===== src/rtl/bitrev_reorder_ctrl.sv =====
// ---------------------------------------------------------------------------
// bitrev_reorder_ctrl
//
// Ping-pong reorder buffer for the R2SDF FFT output. Each frame of 2^N
// samples is written in arrival (natural) order into one of two banks. It is
// then read back in bit-reversed index order, so the downstream consumer sees
// natural-order bins. One bank fills while the other drains, which sustains
// one sample per cycle on both sides with no bubble at frame boundaries.
//
// Parameters
//   N   log2 of frame length (frame = 2^N samples), N >= 1
//   DW  sample width in bits
//
// Ports
//   clk        rising-edge clock
//   rst_n      synchronous active-low reset
//   in_valid   in_data valid
//   in_ready   write bank is empty; sample can be taken this cycle
//   in_data    sample, natural order within frame
//   out_valid  read bank holds a complete frame
//   out_ready  downstream accepts out_data
//   out_data   sample, bit-reversed order within frame
//   out_last   final sample of the output frame
//   busy       any bank full or a partial frame is being written
//
// Optional build macro BITREV_FRAME_CNT_EN adds:
//   frame_cnt  [15:0] completed output frames (wraps)
//   ovf_flag   sticky: in_valid seen while in_ready was low
// ---------------------------------------------------------------------------

// One frame bank: synchronous write, combinational read. The contents are
// deliberately not reset; the full flags in the controller decide validity.
module bitrev_bank #(
    parameter int N  = 3,
    parameter int DW = 32
) (
    input  logic          clk,
    input  logic          we,
    input  logic [N-1:0]  waddr,
    input  logic [DW-1:0] wdata,
    input  logic [N-1:0]  raddr,
    output logic [DW-1:0] rdata
);
    logic [DW-1:0] mem [2**N];

    always_ff @(posedge clk) begin
        if (we) mem[waddr] <= wdata;
    end

    assign rdata = mem[raddr];
endmodule

module bitrev_reorder_ctrl #(
    parameter int N  = 3,
    parameter int DW = 32
) (
    input  logic          clk,
    input  logic          rst_n,
    input  logic          in_valid,
    output logic          in_ready,
    input  logic [DW-1:0] in_data,
    output logic          out_valid,
    input  logic          out_ready,
    output logic [DW-1:0] out_data,
    output logic          out_last,
    output logic          busy
`ifdef BITREV_FRAME_CNT_EN
    ,
    output logic [15:0]   frame_cnt,
    output logic          ovf_flag
`else
`endif
);
    localparam logic [N-1:0] LAST = {N{1'b1}};

    logic [1:0]          full;
    logic                wr_bank;
    logic                rd_bank;
    logic [N-1:0]        wr_cnt;
    logic [N-1:0]        rd_cnt;
    logic [N-1:0]        rd_addr;
    logic [1:0][DW-1:0]  bank_rd;

    logic wr_fire, rd_fire, wr_done, rd_done;

    assign in_ready  = ~full[wr_bank];
    assign out_valid = full[rd_bank];
    assign out_last  = out_valid & (rd_cnt == LAST);
    assign out_data  = bank_rd[rd_bank];
    assign busy      = (|full) | (wr_cnt != '0);

    assign wr_fire = in_valid & in_ready;
    assign rd_fire = out_valid & out_ready;
    assign wr_done = wr_fire & (wr_cnt == LAST);
    assign rd_done = rd_fire & (rd_cnt == LAST);

    // Read address is the read counter with its bits mirrored.
    always_comb begin
        rd_addr = '0;
        for (int i = 0; i < N; i++) rd_addr[i] = rd_cnt[N-1-i];
    end

    for (genvar b = 0; b < 2; b++) begin : g_bank
        bitrev_bank #(.N(N), .DW(DW)) u_bank (
            .clk   (clk),
            .we    (wr_fire & (wr_bank == 1'(b))),
            .waddr (wr_cnt),
            .wdata (in_data),
            .raddr (rd_addr),
            .rdata (bank_rd[b])
        );
    end

    // Counters wrap naturally at 2^N. A bank is only set while empty (write
    // side gated by in_ready) and only cleared while full (read side gated by
    // out_valid), so a same-cycle set and clear always land on different banks.
    always_ff @(posedge clk) begin
        if (!rst_n) begin
            full    <= '0;
            wr_bank <= 1'b0;
            rd_bank <= 1'b0;
            wr_cnt  <= '0;
            rd_cnt  <= '0;
        end else begin
            if (wr_fire) begin
                wr_cnt <= wr_cnt + 1'b1;
                if (wr_done) wr_bank <= ~wr_bank;
            end
            if (rd_fire) begin
                rd_cnt <= rd_cnt + 1'b1;
                if (rd_done) rd_bank <= ~rd_bank;
            end
            for (int b = 0; b < 2; b++) begin
                if (wr_done && (wr_bank == 1'(b)))      full[b] <= 1'b1;
                else if (rd_done && (rd_bank == 1'(b))) full[b] <= 1'b0;
            end
        end
    end

`ifdef BITREV_FRAME_CNT_EN
    always_ff @(posedge clk) begin
        if (!rst_n) begin
            frame_cnt <= '0;
            ovf_flag  <= 1'b0;
        end else begin
            if (rd_done)              frame_cnt <= frame_cnt + 16'd1;
            if (in_valid & ~in_ready) ovf_flag  <= 1'b1;
        end
    end
`else
    // Frame statistics not built.
`endif
endmodule


===== config.mk =====
export PLATFORM = asap7
export DESIGN_NAME = bitrev_reorder_ctrl
export DESIGN_NICKNAME = d
export VERILOG_FILES = /design/src/rtl/bitrev_reorder_ctrl.sv
export SDC_FILE = /design/constraint.sdc
export NUM_CORES = 1
export LEC_CHECK = 0
export CAP_MARGIN = 5
export CORE_MARGIN = 1
export CORE_UTILIZATION = 55
export CORNER = TC
export DETAILED_ROUTE_END_ITERATION = 10
export DONT_BUFFER_PORTS = 1
export GPL_TIMING_DRIVEN = 0
export PLACE_DENSITY = 0.72
export SKIP_CTS_REPAIR_TIMING = 1
export SLEW_MARGIN = 20
export SYNTH_ARGS = -nofsm -noshare
export SYNTH_HDL_FRONTEND = slang
export SYNTH_HIERARCHICAL = 1
export SYNTH_MINIMUM_KEEP_SIZE = 0
export SYNTH_SLANG_ARGS = --single-unit

===== constraint.sdc =====
# times in ps, capacitances in fF
create_clock -name clk -period 800 [get_ports clk]
set_clock_uncertainty 10 [all_clocks]
set_input_delay 80 -clock clk [delete_from_list [all_inputs] [get_ports clk]]
set_output_delay 80 -clock clk [all_outputs]
set_load 1 [all_outputs]

==> results of run 1 <==
## synthesized netlist by cell type
master	instances	share of area (%)
NAND2x1	290	7.3
AND4x1	13	0.38
DFFHQNx1	522	44
OR4x1	67	2.0
OR3x1	2	0.050
AOI21x1	4	0.13
OAI21x1	3	0.10
OA21x2	38	1.1
BUFx12f	20	1.5
INVx1	278	3.5
BUFx3	49	1.2
OA211x2	257	8.6
AND2x4	1	0.042
BUFx4f	20	0.67
INVx2	2	0.034
AND2x2	38	0.96
NAND3x2	1	0.084
BUFx2	107	2.2
AND3x1	10	0.25
NOR2x1	487	12
AO21x1	517	13
AND5x1	1	0.034
BUFx6f	10	0.42
AND3x2	1	0.029
## cells by family (layout without fill, tap and decap cells)
kind of cell    after synthesis  count (layout)  synth area share (%)
simple gates                911             911                  23.4
buf+inv                     486             572                  9.63
compound gates              819             819                  23.0
flops                       522             522                  43.9
## cell type report
cell class	instances	share of cell area, %
plain buffers	206	5.76
clock buffers	48	3.27
clock inverters	4	0.0994
inverters	280	3.35
multi-input cells	1730	43.9
flip-flops and latches	522	41.5
well taps	184	1.46
repair buffers	34	0.676
## how the worst max path moves through the flow
stage	cells past startpoint	to	from	slack, ps
2_1_floorplan	7	out_data[0]	rd_cnt[0]	425
3_3_place_gp	7	out_data[0]	rd_cnt[0]	361
3_5_place_dp	7	out_data[0]	rd_cnt[0]	361
4_1_cts	7	out_data[0]	rd_cnt[0]	248
5_1_grt	7	out_data[0]	rd_cnt[0]	235
6_report	7	out_data[0]	rd_cnt[0]	253
## registers in the layout, summed over array words and instances, names as in the netlist
signal	cells
rd_cnt	3
g_bank.u_bank/mem	512
full	2
wr_bank	1
wr_cnt	3
rd_bank	1
## stage by stage
stage | utilization [%] | area, um^2
after floorplan | - | 347
after global placement | 56.6 | 352
after detailed placement | 56.6 | 352
after CTS | 58.5 | 364
after global routing | 58.9 | 367
final | 58.9 | 367
## routing by layer
| layer | vias up | global-route usage, % | wire [um] |
|---|---|---|---|
| M7 | - | 0 | 0 |
| M6 | 0 | 0 | 1 |
| M5 | 2 | 1.17 | 101 |
| M4 | 98 | 2.13 | 817 |
| M3 | 1400 | 24.4 | 3560 |
| M2 | 12700 | 30.4 | 2980 |
| M1 | 9128 | - | - |
## power groups by stage
stage                     combinational [W]  sequential [W]  clock (W)
after global placement             0.000238         0.00103          0
after global routing               0.000273         0.00101   0.000604
after CTS                          0.000243         0.00101   0.000583
after floorplan                    0.000220         0.00103          0
after detailed placement           0.000241         0.00103          0
final                              0.000260         0.00101   0.000579
## critical path: stages (launching register included)
cell and delay [ps]:
DFFHQNx1 64, INVx1 59, NOR2x1 46, BUFx2 44, OA211x2 46, OR4x1 41, AND2x2 23, AO21x1 29
## placed cells by master (no fill, tap or decap), drive strengths merged
cell type,synthesis,layout
OA211,257,257
AO21,517,517
AOI21,4,4
AND4,13,13
DFFHQN,522,522
INV,280,284
OAI21,3,3
OR3,2,2
NAND2,290,290
NOR2,487,487
AND2,39,39
OA21,38,38
BUF,206,288
AND5,1,1
AND3,11,11
NAND3,1,1
OR4,67,67
==> results.yml, run 1 <==
synth:
  netlist_area_um2: 347
  ys.warnings.count: 34
  synth_cell_types: 24
  synth.yosys.seq_area_share_pct: 43.9
  syn_nets: 2774
  ys_ff_latch: 522
  syn_avg_cell_area_um2: 0.127
  synth_cells: 2738
drt:
  antenna_left: 0
  routed_wl_um: 7470
  vias_per_cell: 7.74
  dr_total_vias: 23300
  drcViolationCount: 0
  firstDrtPassIters: 4
  drt_iter0_drc: 408
  routedWlPerCell_um: 2.48
grt:
  gr-total-overflow: 0
  grt_use_total_pct: 12.0
  grt_pass1_vias: 20800
  grt_max_degree: 25
  grt_pass1_wl_um: 11300
power:
  p_sw_share_pct: 24.3
  p_leak_nw: 356
  p_per_area_nw_per_um2: 5030
  p_total_w: 0.00185
  p_clk_share_pct: 31.4
  p_switching_w: 0.000449
  pwr-share-seq_pct: 54.6
  pwr-share-comb_pct: 14.1
  p_int_w: 0.00140
  peakVddDrop_mv: 2.56
sta:
  relSlewSlack_pct: 65.4
  hold_viol_final: 0
  worst_pin_slew_ps: 111
  setup_violations: 0
  max_freq_ghz: 1.83
  drv_slew: 0
  rsz0062_at_grt: "no"
  period_minus_slack_ps: 547
  layout_setup_ws_ps: 253
  setup-tns-final_ps: 0
  hold_slack_ps: 8.79
  fin_crit_sh_pct: 68.4
final_layout:
  fillCellCount: 3227
  ff_latch_area_um2: 152
  multi_input_area_um2: 161
  antenna_cells: 0
  area_delta_synth_final_pct: 5.82
  drive_above_1_share_pct: 22.3
  fin_cells: 3008
  nets: 2838
status:
  status: "finished, final reports clean"
hold_path:
  worstHoldPathCells: 4
  min_to: "rd_bank"
  hp-start: "out_ready"
  hold_class: "in -> reg"
worst_setup_path:
  reg2reg_from: "wr_bank"
  crit_fanout: 11
  r2r_slack_ps: 442
  crit_type: "reg -> out"
  ff2ff_path_depth: 9
  critPathArrivalTime_ps: 457
  cp.required_ps: 710
  startpoint_type: "flop"
  end_kind: "primary output"
  timing.rr.end: "g_bank[1].u_bank/mem[6][23]"
clock_network:
  cts_tree: "built"
  cts_root_buffer: "BUFx8"
  numClockSinks: 522
  htree_levels: 1
  cts_made_buffers: 28
  path_clk_slew_ps: 17
  cts_buffer_depth: 3
  clock_latency_ps: 101
floorplanning:
  start_util_pct: 55.7
  fp.dieH_um: 27.1
  dieArea_um2: 735
  pin_count: 72
  rows: 92
  die_w_um: 27.1
  core-area_um2: 622
place:
  hpwl_um: 5660
  gp_congestion: 0.594
  port_buffers: 0
  pre_cts_slack_ps: 361
  dp.cells: 2922
job:
  maxCapViolCount: 0
Note: power is estimated with default switching activity, not from simulation.
==> run 2: changes to the inputs <==
--- a/config.mk
+++ b/config.mk
@@ -12,7 +12,7 @@
 export DETAILED_ROUTE_END_ITERATION = 10
 export DONT_BUFFER_PORTS = 1
 export GPL_TIMING_DRIVEN = 0
-export PLACE_DENSITY = 0.72
+export PLACE_DENSITY = 0.75
 export SKIP_CTS_REPAIR_TIMING = 1
 export SLEW_MARGIN = 20
 export SYNTH_ARGS = -nofsm -noshare
==> constraint.sdc (replaced) <==
# times in ps, capacitances in fF
create_clock -name clk -period 450 [get_ports clk]
set_clock_uncertainty 10 [all_clocks]
set_input_delay 45 -clock clk [delete_from_list [all_inputs] [get_ports clk]]
set_output_delay 45 -clock clk [all_outputs]
set_load 1 [all_outputs]
==> run 2 against run 1 <==
  * The run now ends with negative hold slack, negative setup slack unresolved
  * Sequential power rose by 77%
  * Clock power is 76% higher
  * First-iteration DRC count increased by 17%
  * Utilization up 2.0 points
  * Non-clock buffer count is 136 higher
  * Critical path type unchanged
  * Critical endpoint unchanged
  * Largest power group unchanged
==> results.yml, run 2 (synthesis results as in run 1) <==
worst_setup_path:
  crit_type: "reg -> out"
  startpoint_type: "flop"
  end_kind: "primary output"
  reg2reg_from: "wr_bank"
  cpMaxStageDelayCell: "DFFHQNx1"
  crit_fanout: 11
  ff2ff_path_depth: 9
  crit_chain: "INVx2 > BUFx6f > BUFx12f > BUFx12f > NAND2x1 > OA211x2 > OR4x1 > AND2x2 > AO21x1"
  cp.buffers_inverters: 4
  startpoint: "rd_cnt[1]"
  worst-path-stages: 9
  critPathTopFamily: "buffers and inverters"
  critPathArrivalTime_ps: 404
  crit_top_cell: "BUFx12f"
  worstSetupEndpoint: "out_data[0]"
  max_stage_delay_ps: 58
  timing.rr.end: "g_bank[1].u_bank/mem[4][5]"
  cp.required_ps: 395
  r2r_slack_ps: 99
grt:
  grt_pass1_wl_um: 11300
  gr-total-overflow: 0
  grt_use_total_pct: 11.9
  grt_max_degree: 25
  grt_pass1_vias: 21100
final_layout:
  regMostFlops: "g_bank.u_bank/mem"
  area_delta_synth_final_pct: 9.37
  antenna_cells: 0
  final_cell_mix: "522 x DFFHQNx1, 516 x AO21x1, 486 x NOR2x1"
  largest_reg_flops: 512
  fin_cells: 3142
  fin_util_pct: 60.9
  nets: 2974
  fillCellCount: 3107
  top_regs: "g_bank.u_bank/mem x512, rd_cnt x3, wr_cnt x3"
  multi_input_area_um2: 161
  ff_latch_area_um2: 152
  drive_above_1_share_pct: 26.1
  final_common_cell: "DFFHQNx1"
drt:
  firstDrtPassIters: 4
  drt_iter0_drc: 476
  routedWlPerCell_um: 2.46
  antenna_left: 0
  drcViolationCount: 0
  vias_per_cell: 7.64
  drt-m2-wl_um: 2960
  m4_length_um: 931
  wl_m3_um: 3740
  routed_wl_um: 7730
  dr_total_vias: 24000
power:
  p_per_area_nw_per_um2: 8720
  p_clk_share_pct: 31.0
  p_switching_w: 0.000816
  p_int_w: 0.00249
  p_total_w: 0.00331
  p_sw_share_pct: 24.7
  pwr-share-comb_pct: 14.8
  pwr-share-seq_pct: 54.2
  p_leak_nw: 377
  peakVddDrop_mv: 3.81
place:
  dp.cells: 2922
  port_buffers: 0
  gp_congestion: 0.600
  hpwl_um: 5680
sta:
  rsz0062_at_grt: "yes"
  hold_viol_final: 1
  worst_pin_slew_ps: 109
  relSlewSlack_pct: 65.9
  hold_slack_ps: -0.323
  setup_violations: 31
  layout_setup_ws_ps: -9.34
  max_freq_ghz: 2.18
  fin_crit_sh_pct: 102
  period_minus_slack_ps: 459
  drv_slew: 0
clock_network:
  numClockSinks: 522
  path_clk_slew_ps: 20
  cts_buffer_depth: 3
  clock_latency_ps: 101
  cts_tree: "built"
  cts_root_buffer: "BUFx8"
  htree_levels: 1
  cts_made_buffers: 28
floorplanning:
  core-area_um2: 622
  rows: 92
  dieArea_um2: 735
  start_util_pct: 55.7
  fp.dieH_um: 27.1
  pin_count: 72
  die_w_um: 27.1
job:
  maxCapViolCount: 0
hold_path:
  worstHoldPathCells: 3
  hold_class: "in -> reg"
status:
  violations: "negative hold slack, negative setup slack"
  status: "complete, but fails checks"
run 2: cell types whose count changed in the layout (fill, tap and decap cells not counted), sizes merged:
cell  change
BUF     +131
INV       +3
run 2: final cells by class:
| cell class | count | share of cell area [%] |
|---|---|---|
| multi-input cells | 1730 | 42.5 |
| flip-flops and latches | 522 | 40.1 |
| plain buffers | 206 | 5.88 |
| repair buffers | 170 | 3.55 |
| inverters | 280 | 3.26 |
| clock buffers | 43 | 3.03 |
| well taps | 184 | 1.42 |
| clock inverters | 7 | 0.185 |
run 2: power groups by stage:
stage | Sequential, W | Clock [W] | Combinational, W
finish | 0.00179 | 0.00102 | 0.000488
global route | 0.00180 | 0.00107 | 0.000511
detailed placement | 0.00184 | 0 | 0.000429
CTS | 0.00179 | 0.00103 | 0.000432
floorplan | 0.00183 | 0 | 0.000391
global placement | 0.00184 | 0 | 0.000422
run 2: tightest hold or removal path, stage by stage:
cell and delay (ps):
BUFx2 15, BUFx2 36, AO21x1 31
run 2: metrics by stage:
step	setup slack (ps)	setup TNS [ps]	instance area [um^2]
6_report	-9.34	-156	379
3_3_place_gp	58.5	0	352
5_1_grt	-20.4	-544	379
4_1_cts	-57.7	-1673	364
3_5_place_dp	54.8	0	352
2_1_floorplan	110	0	347
run 2: worst min path at each step:
stage          slack, ps   startpoint                           to
2_1_floorplan         43   in_data[0]   g_bank[0].u_bank/mem[2][0]
3_3_place_gp          45  in_data[25]  g_bank[0].u_bank/mem[1][25]
3_5_place_dp          45  in_data[25]  g_bank[0].u_bank/mem[1][25]
4_1_cts              -69   in_data[2]   g_bank[0].u_bank/mem[1][2]
5_1_grt               -1  in_data[24]  g_bank[0].u_bank/mem[4][24]
6_report            -0.3  in_data[24]  g_bank[0].u_bank/mem[4][24]
run 2: per-layer routing:
metal  GRT usage [%]  share of wire, %  up-vias
M7                 0                 0        -
M4              2.31                12       94
M6                 0                 0        0
M1                 -                 -     9398
M3              24.8                48     1532
M5              1.45               1.4        0
M2              29.1                38    13000
